===== src/rtl/uart_ctrl_pkg.sv =====
// Shared definitions for the UART control blocks (TX arbiter, planned RX dispatcher).
// Contents: FSM state encodings, default byte width, constant clog2 helper.
package uart_ctrl_pkg;

  typedef logic [1:0] state_t;

  localparam state_t IDLE      = 2'd0;
  localparam state_t START     = 2'd1;
  localparam state_t WAIT_DONE = 2'd2;

  localparam int DEFAULT_DATA_W = 8;

  // Ceiling log2, usable in parameter and localparam expressions.
  function automatic int clog2(input int value);
    int result;
    result = 0;
    while ((1 << result) < value) result++;
    return result;
  endfunction

endpackage


===== src/rtl/rr_arbiter.sv =====
// Combinational round-robin picker.
// Ports:
//   req       - request vector, one bit per lane
//   pointer   - lane served last; search starts at pointer+1 and wraps
//   grant     - one-hot winner (all zero when no request)
//   grant_idx - index of the winner
//   any       - at least one request present
module rr_arbiter
  import uart_ctrl_pkg::*;
#(
  parameter int  NUM_REQ = 4,
  localparam int ID_W    = clog2(NUM_REQ)
) (
  input  logic [NUM_REQ-1:0] req,
  input  logic [ID_W-1:0]    pointer,
  output logic [NUM_REQ-1:0] grant,
  output logic [ID_W-1:0]    grant_idx,
  output logic               any
);

  int            sum;
  logic [ID_W-1:0] idx;

  always_comb begin
    grant     = '0;
    grant_idx = '0;
    any       = 1'b0;
    sum       = 0;
    idx       = '0;
    // Offsets 1..NUM_REQ: the lane at the pointer itself is checked last.
    for (int k = 1; k <= NUM_REQ; k++) begin
      sum = int'(pointer) + k;
      if (sum >= NUM_REQ) sum = sum - NUM_REQ;
      idx = ID_W'(sum);
      if (!any && req[idx]) begin
        any        = 1'b1;
        grant[idx] = 1'b1;
        grant_idx  = idx;
      end
    end
  end

endmodule


===== src/rtl/uart_tx_arbiter.sv =====
// Shares one UART transmitter between NUM_REQ byte producers with round-robin
// arbitration, sequences each transfer and watches for a stuck transmitter.
// Ports:
//   clk, reset          - system clock, async active-high reset
//   req, req_data       - per-lane request level and byte (lane i at [i*DATA_W +: DATA_W])
//   grant, owner        - one-cycle one-hot accept pulse, index of current/last owner
//   tx_start, tx_data   - start pulse and held byte towards the UART TX datapath
//   tx_busy, tx_done    - transmitter status and end-of-stop-bit pulse
//   err_clr, timeout_err- clear input and sticky watchdog flag
//
// state     | meaning
// IDLE      | waiting for a request while the transmitter is free
// START     | byte latched, grant pulsing; tx_start issued at the closing edge
// WAIT_DONE | transmitter shifting; timer running until tx_done or timeout
module uart_tx_arbiter
  import uart_ctrl_pkg::*;
#(
  parameter int  NUM_REQ = 4,
  parameter int  DATA_W  = DEFAULT_DATA_W,
  parameter int  TIMEOUT = 2048,
  localparam int ID_W    = clog2(NUM_REQ)
) (
  input  logic                      clk,
  input  logic                      reset,
  input  logic [NUM_REQ-1:0]        req,
  input  logic [NUM_REQ*DATA_W-1:0] req_data,
  output logic [NUM_REQ-1:0]        grant,
  output logic [ID_W-1:0]           owner,
  output logic                      tx_start,
  output logic [DATA_W-1:0]         tx_data,
  input  logic                      tx_busy,
  input  logic                      tx_done,
  input  logic                      err_clr,
  output logic                      timeout_err
);

  // One extra bit so the counter can never wrap before the compare.
  localparam int TMR_W = clog2(TIMEOUT) + 1;

  state_t              state;
  logic [ID_W-1:0]     pointer;
  logic [TMR_W-1:0]    timer;

  logic [NUM_REQ-1:0]  win_onehot;
  logic [ID_W-1:0]     win_idx;
  logic                win_any;
  logic [DATA_W-1:0]   lane_data [NUM_REQ];

  for (genvar g = 0; g < NUM_REQ; g++) begin : g_lane
    assign lane_data[g] = req_data[g*DATA_W +: DATA_W];
  end

  rr_arbiter #(.NUM_REQ(NUM_REQ)) u_rr (
    .req       (req),
    .pointer   (pointer),
    .grant     (win_onehot),
    .grant_idx (win_idx),
    .any       (win_any)
  );

  always_ff @(posedge clk or posedge reset) begin
    if (reset) begin
      state       <= IDLE;
      pointer     <= ID_W'(NUM_REQ - 1);
      timer       <= '0;
      grant       <= '0;
      owner       <= '0;
      tx_start    <= 1'b0;
      tx_data     <= '0;
      timeout_err <= 1'b0;
    end else begin
      grant    <= '0;
      tx_start <= 1'b0;
      // A timeout below overrides this clear in the same cycle.
      if (err_clr) timeout_err <= 1'b0;

      case (state)
        IDLE: begin
          if (win_any && !tx_busy) begin
            tx_data <= lane_data[win_idx];
            owner   <= win_idx;
            grant   <= win_onehot;
            state   <= START;
          end
        end
        START: begin
          tx_start <= 1'b1;
          timer    <= '0;
          state    <= WAIT_DONE;
        end
        WAIT_DONE: begin
          timer <= timer + 1'b1;
          if (tx_done) begin
            pointer <= owner;
            state   <= IDLE;
          end else if (timer == TMR_W'(TIMEOUT - 1)) begin
            timeout_err <= 1'b1;
            pointer     <= owner;
            state       <= IDLE;
          end
        end
        default: state <= IDLE;
      endcase
    end
  end

endmodule

===== config.mk =====
export PLATFORM = asap7
export DESIGN_NAME = uart_tx_arbiter
export DESIGN_NICKNAME = d
export VERILOG_FILES = /design/src/rtl/uart_ctrl_pkg.sv /design/src/rtl/rr_arbiter.sv /design/src/rtl/uart_tx_arbiter.sv
export SDC_FILE = /design/constraint.sdc
export NUM_CORES = 1
export LEC_CHECK = 0
export BUFFER_PORTS_ARGS = -buffer_cell BUFx2_ASAP7_75t_R
export CAP_MARGIN = 25
export CORE_MARGIN = 1.5
export CORE_UTILIZATION = 24
export CORNER = BC
export CTS_CLUSTER_DIAMETER = 15
export DETAILED_ROUTE_END_ITERATION = 7
export SYNTH_ARGS = -nofsm -noshare
export SYNTH_HDL_FRONTEND = slang
export SYNTH_SLANG_ARGS = --single-unit

===== constraint.sdc =====
# times in ps, capacitances in fF
create_clock -name clk -period 250 [get_ports clk]
set_input_delay 12.5 -clock clk [delete_from_list [all_inputs] [get_ports clk]]
set_output_delay 12.5 -clock clk [all_outputs]
set_load 5 [all_outputs]

==> flow_metrics.py, run 1 <==
metrics = {
    "timing": {
        "fin_crit_ps": 243,
        "slew_violations": 0,
        "maxSlewHeadroom_pct": 55.2,
        "fin_worst_skew_ps": 2.45,
        "worst_pin_slew_ps": 143,
        "tns_ps": 0,
        "rsz0062_at_grt": "false",
        "timing.final.crit_share_pct": 97.3,
        "hold_viol": 0,
        "fmax_mhz": 4110,
        "hold_ws_ps": 1.03,
        "setup_viol": 0,
    },
    "power": {
        "p_seq_share_pct": 29.3,
        "pwr-share-comb_pct": 54.2,
        "p_leak_nw": 18.5,
        "powerDensity_nw_per_um2": 24100,
        "ir_drop_mv": 5.67,
        "swShare_pct": 41.6,
        "power_w": 0.000924,
        "p_clk_share_pct": 16.5,
        "switchingPower_w": 0.000384,
        "p_int_w": 0.000540,
    },
    "routing": {
        "drtIter0Drc": 69,
        "vias": 2343,
        "totalWireLength_um": 653,
        "wl_m4_um": 74,
        "wl_m2_um": 263,
        "dr_wl_m3_um": 299,
        "drt_pass1_iterations": 4,
        "drc": 0,
        "routed.top_layer": "M5",
        "drt.antenna.violating_nets": 0,
        "post_drt_wl_per_cell_um": 1.59,
        "detail_route.vias_per_cell": 5.70,
    },
    "clocking": {
        "clk_latency_ps": 41,
        "cts_max_level": 2,
        "cts_sinks": 32,
        "ctsResizeCount": 0,
        "root_buffer": "BUFx4",
        "cts_buffers": 5,
        "post-cts-setup-buffers": 0,
        "path_clk_slew_ps": 16,
        "clock_path_buffers": 2,
        "holdBufCountCts": 17,
        "cts_tree": "done",
    },
    "hold_path": {
        "min_path_type": "in -> reg",
    },
    "global_route": {
        "grt_pass1_wl_um": 1050,
        "grt.total_usage_pct": 4.10,
        "grt_overflow": 0,
        "first_global_vias": 2150,
        "grt_max_degree": 23,
    },
    "worst_setup_path": {
        "r2r_end": "timeout_err",
        "crit_type": "reg -> reg",
        "crit_required_ps": 277,
        "cp_max_fo": 5,
        "r2r-start": "timer[2]",
        "critPathLaunchType": "flop",
        "end_kind": "flop",
        "startpoint": "timer[2]",
        "arrival_ps": 270,
        "reg2reg_slack_ps": 7,
        "reg2reg_depth": 7,
        "endpoint": "timeout_err",
    },
    "run_status": {
        "outcome": "finished, final reports clean",
    },
    "place": {
        "dp_hpwl_um": 497,
        "port_buffers": 56,
        "routabilityCongestion": 0.511,
    },
    "floorplanning": {
        "core_um2": 114,
        "fp.dieW_um": 13.9,
        "die-area_um2": 192,
        "fp-row-count": 39,
        "num_io_pins": 57,
        "start_util_pct": 24.8,
        "die_h_um": 13.9,
    },
    "logic_synthesis": {
        "synth_warnings": 1,
        "post_synth_instance_area_um2": 28.4,
        "synth_cells": 219,
        "ys_ff_latch": 32,
        "synth.avg_cell_area_um2": 0.129,
        "synth_seq_area_share_pct": 42.8,
        "ys_types": 28,
    },
    "run": {
        "max-cap-violations": 0,
    },
    "layout": {
        "n_antenna_cell": 0,
        "area_growth_pct": 35.5,
        "layout-drive-gt1-share_pct": 40.5,
        "layout.nets": 373,
    },
}
per-stage QoR:
| stage | utilization [%] | instances | setup slack (ps) | instance area [um2] |
|---|---|---|---|---|
| 2_1_floorplan | - | 250 | 16.0 | 29.7 |
| 6_report | 33.6 | 411 | 6.63 | 38.4 |
| 5_1_grt | 33.6 | 411 | 2.80 | 38.4 |
| 4_1_cts | 33.5 | 409 | 7.71 | 38.3 |
| 3_5_place_dp | 31.6 | 384 | 23.9 | 36.1 |
| 3_3_place_gp | 31.6 | 384 | 24.8 | 36.1 |
registers in the layout (all words and copies together) (netlist names):
register	count
timer	12
tx_data	8
grant	4
owner	2
pointer	2
state	2
timeout_err	1
tx_start	1
power by group through the flow:
| stage | clock network (W) | registers (W) | logic, W |
|---|---|---|---|
| 2_1_floorplan | 0 | 0.000261 | 0.000414 |
| 3_3_place_gp | 0 | 0.000275 | 0.000496 |
| 3_5_place_dp | 0 | 0.000276 | 0.000498 |
| 4_1_cts | 0.000154 | 0.000271 | 0.000505 |
| 5_1_grt | 0.000161 | 0.000275 | 0.000528 |
| 6_report | 0.000152 | 0.000271 | 0.000501 |
cells in the final DEF, fill, tap and decap left out:
master | synthesis | layout
OR5x1 | 1 | 1
OA222x2 | 1 | 1
NOR2x1 | 9 | 9
AND4x1 | 2 | 2
AND2x2 | 20 | 20
TIEHIx1 | 1 | 32
INVx3 | 0 | 1
OR3x1 | 6 | 6
AOI21x1 | 3 | 3
OR2x2 | 1 | 1
BUFx2 | 9 | 76
AO32x1 | 2 | 2
INVx1 | 42 | 42
AND3x1 | 7 | 7
OR4x2 | 1 | 1
DFFASRHQNx1 | 32 | 32
NAND2x1 | 8 | 8
XNOR2x2 | 1 | 1
OAI21x1 | 9 | 9
OA21x2 | 7 | 7
OR3x2 | 1 | 1
AO221x1 | 9 | 9
AO21x1 | 27 | 27
BUFx12 | 0 | 1
OA211x2 | 9 | 9
AO21x2 | 1 | 1
BUFx3 | 0 | 10
NOR3x1 | 1 | 1
AO22x1 | 2 | 2
BUFx4 | 0 | 5
OR4x1 | 6 | 6
critical path, stage by stage, from the launching register on:
cell and delay (ps):
DFFASRHQNx1 51, OR5x1 37, OR3x2 31, OR2x2 21, OR4x2 38, OR4x1 30
OAI21x1 6, BUFx2 14
metal layers:
| metal | track usage [%] | up-vias |
|---|---|---|
| M3 | 7.42 | 118 |
| M5 | 0.897 | 0 |
| M7 | 0 | - |
| M4 | 2.66 | 22 |
| M2 | 9.22 | 1264 |
| M1 | - | 939 |
| M6 | 0 | 0 |
cells in the mapped netlist:
library cell  number  area share (%)
AND2x2            20             6.2
AND3x1             7             2.2
AND4x1             2            0.72
AO21x1            27             8.3
AO21x2             1            0.36
AO221x1            9             4.6
AO22x1             2            0.93
AO32x1             2            0.82
AOI21x1            3             1.2
BUFx2              9             2.3
BUFx6f             1            0.51
DFFASRHQNx1       32              43
INVx1             42             6.5
NAND2x1            8             2.5
NOR2x1             9             2.8
NOR3x1             1            0.57
OA211x2            9             3.7
OA21x2             7             2.5
OA222x2            1            0.62
OAI21x1            9             3.7
OR2x2              1            0.31
OR3x1              6             1.9
OR3x2              1            0.36
OR4x1              6             2.2
OR4x2              1            0.41
OR5x1              1            0.41
TIEHIx1            1            0.15
XNOR2x2            1            0.57
worst min-delay path by stage:
stage	from	to	slack, ps	depth (start not counted)
2_1_floorplan	err_clr	timeout_err	8	1
3_3_place_gp	err_clr	timeout_err	20	2
3_5_place_dp	err_clr	timeout_err	20	2
4_1_cts	req_data[11]	tx_data[3]	0.1	3
5_1_grt	req_data[13]	tx_data[5]	0.2	3
6_report	req_data[13]	tx_data[5]	1	3
logic make-up (layout without fill, tap and decap cells):
kind of cell	count (synthesis)	in the layout	share of synthesized area [%]
flops	32	32	42.8
compound gates	70	70	26.8
simple gates	63	63	20.4
xor+xnor	1	1	0.566
buf+inv	52	135	9.31
other cells	1	32	0.154
final cells by class:
type / instances / area, um2
multi-input combinational: 134 / 13.5
tie: 32 / 1.40
clock buffer: 7 / 0.816
sequential: 32 / 12.1
fill: 566 / 75.9
timing repair buffer: 85 / 6.34
clock inverter: 1 / 0.0729
tap: 78 / 2.27
inverter: 42 / 1.84
Note: power is estimated with default switching activity, not from simulation.
==> run 2: changes to the inputs <==
PLACE_DENSITY = 0.53   (was default)
==> flow_metrics.py, run 2 (synthesis results as in run 1) <==
metrics = {
    "place": {
        "dp_hpwl_um": 507,
        "port_buffers": 56,
        "dp_cells": 385,
        "place_area_um2": 36.2,
        "dpl_worst_slack_ps": 22.0,
        "routabilityCongestion": 0.529,
    },
    "clocking": {
        "clk_latency_ps": 40,
        "cts_tree": "done",
        "cts_buffers": 5,
        "path_clk_slew_ps": 15,
        "clock_path_buffers": 2,
        "cts_sinks": 32,
        "cts_max_level": 2,
        "root_buffer": "BUFx4",
        "ctsResizeCount": 0,
    },
    "floorplanning": {
        "fp.dieW_um": 13.9,
        "fp-row-count": 39,
        "core_um2": 114,
        "die_h_um": 13.9,
        "num_io_pins": 57,
        "start_util_pct": 24.8,
        "die-area_um2": 192,
    },
    "layout": {
        "largest_reg_flops": 12,
        "layout-drive-gt1-share_pct": 40.4,
        "finalNonFillerCells": 410,
        "top_regs": "timer (12), tx_data (8), grant (4)",
        "n_fill_cell": 572,
        "n_antenna_cell": 0,
        "top_register": "timer",
        "layout_commonest_cell": "BUFx2",
        "final_area_um2": 38.3,
        "area_growth_pct": 35.1,
        "layout_common_cells": "BUFx2 (74), INVx1 (42), DFFASRHQNx1 (32), TIEHIx1 (32), AO21x1 (27)",
        "layout.nets": 372,
    },
    "routing": {
        "drt_pass1_iterations": 3,
        "detail_route.vias_per_cell": 5.55,
        "post_drt_wl_per_cell_um": 1.54,
        "drc": 0,
        "drtIter0Drc": 42,
        "vias": 2275,
        "drt.antenna.violating_nets": 0,
        "totalWireLength_um": 631,
    },
    "timing": {
        "timing.final.crit_share_pct": 95.3,
        "layout_setup_ws_ps": 11.7,
        "fin_worst_skew_ps": 2.02,
        "hold_ws_ps": -2.71,
        "fmax_mhz": 4200,
        "fin_crit_ps": 238,
        "hold_viol": 8,
        "tns_ps": 0,
        "setup_viol": 0,
        "worst_pin_slew_ps": 116,
        "rsz0062_at_grt": "false",
        "maxSlewHeadroom_pct": 63.6,
        "slew_violations": 0,
    },
    "global_route": {
        "use_m4_pct": 3.43,
        "first_global_vias": 2127,
        "grt.total_usage_pct": 3.94,
        "use_m3_pct": 6.86,
        "grt_pass1_wl_um": 1000,
        "grt_overflow": 0,
        "grt_max_degree": 18,
        "grt.m2_usage_pct": 8.13,
        "busiest_layer": "M2",
    },
    "worst_setup_path": {
        "critPathLaunchType": "flop",
        "crit_required_ps": 278,
        "crit_type": "reg -> reg",
        "startpoint": "timer[4]",
        "end_kind": "flop",
        "r2r_end": "timeout_err",
        "reg2reg_slack_ps": 12,
        "endpoint": "timeout_err",
        "reg2reg_depth": 7,
        "r2r-start": "timer[4]",
        "arrival_ps": 266,
        "cp_max_fo": 5,
    },
    "power": {
        "p_leak_nw": 18.5,
        "powerDensity_nw_per_um2": 24000,
        "ir_drop_mv": 4.96,
    },
    "run_status": {
        "violations": "negative hold slack",
        "outcome": "finished, violations left",
    },
    "hold_path": {
        "min_path_type": "in -> async",
    },
    "run": {
        "max-cap-violations": 0,
    },
}
## run 2: cell count changes in the layout (fill, tap and decap cells not counted), sizes merged
cell  previous run  this run
INV             43        42
## run 2: per-layer routing
| metal | part of all wire [%] | wire (um) |
|---|---|---|
| M2 | 39 | 245 |
| M3 | 43 | 273 |
| M4 | 15 | 92 |
| M5 | 3.2 | 20 |
| M6 | 0 | 0 |
| M7 | 0 | 0 |
## run 2: through the flow
stage,hold WS (ps),utilization (%),total power (W)
floorplan,8.05,-,0.000675
global placement,20.4,31.7,0.000777
detailed placement,20.7,31.7,0.000779
CTS,0.0674,33.4,0.000924
global route,1.46,33.5,0.000960
finish,-2.71,33.5,0.000920
## run 2: worst min path at each step
stage               startpoint     endpoint  slack [ps]
floorplan              err_clr  timeout_err           8
global placement       err_clr  timeout_err          20
detailed placement     err_clr  timeout_err          21
CTS                      reset     grant[1]        0.07
global route             reset     grant[0]           1
finish                   reset     grant[2]          -3
## run 2: layout make-up
class | instances | area, um2 | share of cell area, %
Timing Repair Buffer | 84 | 6.30 | 16.4
Tie cell | 32 | 1.40 | 3.65
Sequential cell | 32 | 12.1 | 31.7
Multi-Input combinational cell | 134 | 13.5 | 35.4
Inverter | 42 | 1.84 | 4.79
Tap cell | 78 | 2.27 | 5.94
Clock buffer | 8 | 0.831 | 2.17
## run 2: worst max-delay path, stage by stage, from the launching register on
cell and delay [ps]:
DFFASRHQNx1 46, OR5x1 38, OR3x2 31, OR2x2 21, OR4x2 38, OR4x1 31, OAI21x1 6, BUFx2 14
## run 2: repair_timing
action	4_1_cts	5_1_grt
setup buffers	0	1
hold buffers	15	1
endpoints found under the setup margin	0	1
endpoints found under the hold margin	11	1
## run 2: report_power, final
part           total [W]  leakage, nW  switching (W)  internal [W]
clock network   0.000140        0.620      0.0000638     0.0000758
registers       0.000266         3.44      0.0000364      0.000229
logic           0.000515         14.4       0.000280      0.000235
==> run 3: changes to the inputs <==
RECOVER_POWER = 100   (was default)
==> flow_metrics.py, run 3 (synthesis results as in run 1) <==
metrics = {
    "run_status": {
        "outcome": "finished, violations left",
        "violations": "negative hold slack",
    },
    "clocking": {
        "clk_latency_ps": 40,
        "cts_sinks": 32,
        "path_clk_slew_ps": 15,
        "root_buffer": "BUFx4",
        "cts_buffers": 5,
        "clock_path_buffers": 2,
        "cts_max_level": 2,
        "cts_tree": "done",
    },
    "floorplanning": {
        "core_um2": 114,
        "die_h_um": 13.9,
        "start_util_pct": 24.8,
        "fp.dieW_um": 13.9,
        "fp-row-count": 39,
        "num_io_pins": 57,
        "die-area_um2": 192,
    },
    "routing": {
        "drt_pass1_iterations": 3,
        "totalWireLength_um": 632,
        "vias": 2291,
        "dr_wl_m3_um": 274,
        "drc": 0,
        "detail_route.vias_per_cell": 5.59,
        "wl_m2_um": 246,
        "wl_m4_um": 91,
        "post_drt_wl_per_cell_um": 1.54,
        "drt.antenna.violating_nets": 0,
        "drtIter0Drc": 37,
    },
    "global_route": {
        "grt_pass1_wl_um": 1000,
        "grt_max_degree": 18,
        "grt.total_usage_pct": 3.94,
        "grt_overflow": 0,
        "first_global_vias": 2127,
    },
    "layout": {
        "area_growth_pct": 34.8,
        "finalNonFillerCells": 410,
        "layout_common_cells": "BUFx2 (79), INVx1 (42), DFFASRHQNx1 (32), TIEHIx1 (32), AO21x1 (27)",
        "top_regs": "timer (12), tx_data (8), grant (4)",
        "layout-drive-gt1-share_pct": 40.1,
        "layout_commonest_cell": "BUFx2",
        "top_register": "timer",
        "layout.nets": 372,
        "n_fill_cell": 573,
        "n_antenna_cell": 0,
        "largest_reg_flops": 12,
    },
    "timing": {
        "fmax_mhz": 4160,
        "hold_ws_ps": -2.94,
        "fin_worst_skew_ps": 2.06,
        "tns_ps": 0,
        "maxSlewHeadroom_pct": 63.8,
        "fin_crit_ps": 240,
        "setup_viol": 0,
        "worst_pin_slew_ps": 116,
        "slew_violations": 0,
        "timing.final.crit_share_pct": 96.1,
        "rsz0062_at_grt": "false",
        "hold_viol": 8,
    },
    "worst_setup_path": {
        "r2r_end": "timeout_err",
        "cp_max_fo": 5,
        "crit_required_ps": 278,
        "r2r-start": "timer[4]",
        "reg2reg_slack_ps": 10,
        "end_kind": "flop",
        "reg2reg_depth": 7,
        "arrival_ps": 268,
        "critPathLaunchType": "flop",
        "crit_type": "reg -> reg",
    },
    "hold_path": {
        "min_path_type": "in -> async",
    },
    "power": {
        "ir_drop_mv": 4.97,
        "powerDensity_nw_per_um2": 24000,
        "p_leak_nw": 18.3,
    },
    "run": {
        "max-cap-violations": 0,
    },
    "place": {
        "dp_hpwl_um": 507,
        "port_buffers": 56,
        "routabilityCongestion": 0.529,
        "dp_cells": 385,
    },
}
==> run 3: worst max path at each step <==
stage | start | endpoint | slack, ps
final | timer[4] | timeout_err | 10
after global routing | timer[4] | timeout_err | 3
after CTS | timer[2] | timeout_err | 7
after detailed placement | timer[2] | timeout_err | 22
after global placement | timer[2] | timeout_err | 25
after floorplan | timer[1] | timeout_err | 16
==> run 3: layer usage <==
| metal | up-vias | share of wire [%] | global-route usage [%] |
|---|---|---|---|
| M6 | 0 | 0 | 0 |
| M5 | 0 | 3.2 | 1.15 |
| M3 | 125 | 43 | 6.86 |
| M4 | 20 | 14 | 3.43 |
| M7 | - | 0 | 0 |
| M2 | 1209 | 39 | 8.13 |
| M1 | 937 | - | - |
==> run 3: layout make-up <==
cell class                 instances  area (um2)  share of cell area (%)
multi-input combinational        134        13.5                    35.4
sequential                        32        12.1                    31.7
timing repair buffer              84        6.23                    16.3
tap                               78        2.27                    5.95
inverter                          42        1.84                    4.81
tie                               32        1.40                    3.66
clock buffer                       8       0.831                    2.17
==> run 3: repair_timing <==
action / CTS / global route
setup endpoints to repair: 0 / 1
hold buffers: 15 / 1
setup buffers: 0 / 1
gates resized for setup: 0 / 0
endpoints found under the hold margin: 11 / 1
==> run 3: power breakdown <==
group / switching (W) / internal (W) / total, W
clock network: 0.0000637 / 0.0000758 / 0.000140
registers: 0.0000361 / 0.000229 / 0.000266
logic: 0.000280 / 0.000231 / 0.000511
==> run 3: through the flow <==
| stage | util [%] | setup slack, ps | cell area (um2) | power [W] |
|---|---|---|---|---|
| after global placement | 31.7 | 24.6 | 36.2 | 0.000777 |
| after global routing | 33.4 | 2.98 | 38.2 | 0.000956 |
| after floorplan | - | 16.0 | 29.7 | 0.000675 |
| final | 33.4 | 9.80 | 38.2 | 0.000916 |
| after CTS | 33.4 | 7.24 | 38.2 | 0.000924 |
| after detailed placement | 31.7 | 22.0 | 36.2 | 0.000779 |
==> run 3: critical path, stage by stage (launching register included) <==
cell and delay (ps):
DFFASRHQNx1 46, OR5x1 38, OR3x1 31, OR2x2 23
OR4x2 38, OR4x1 31, OAI21x1 6, BUFx2 14
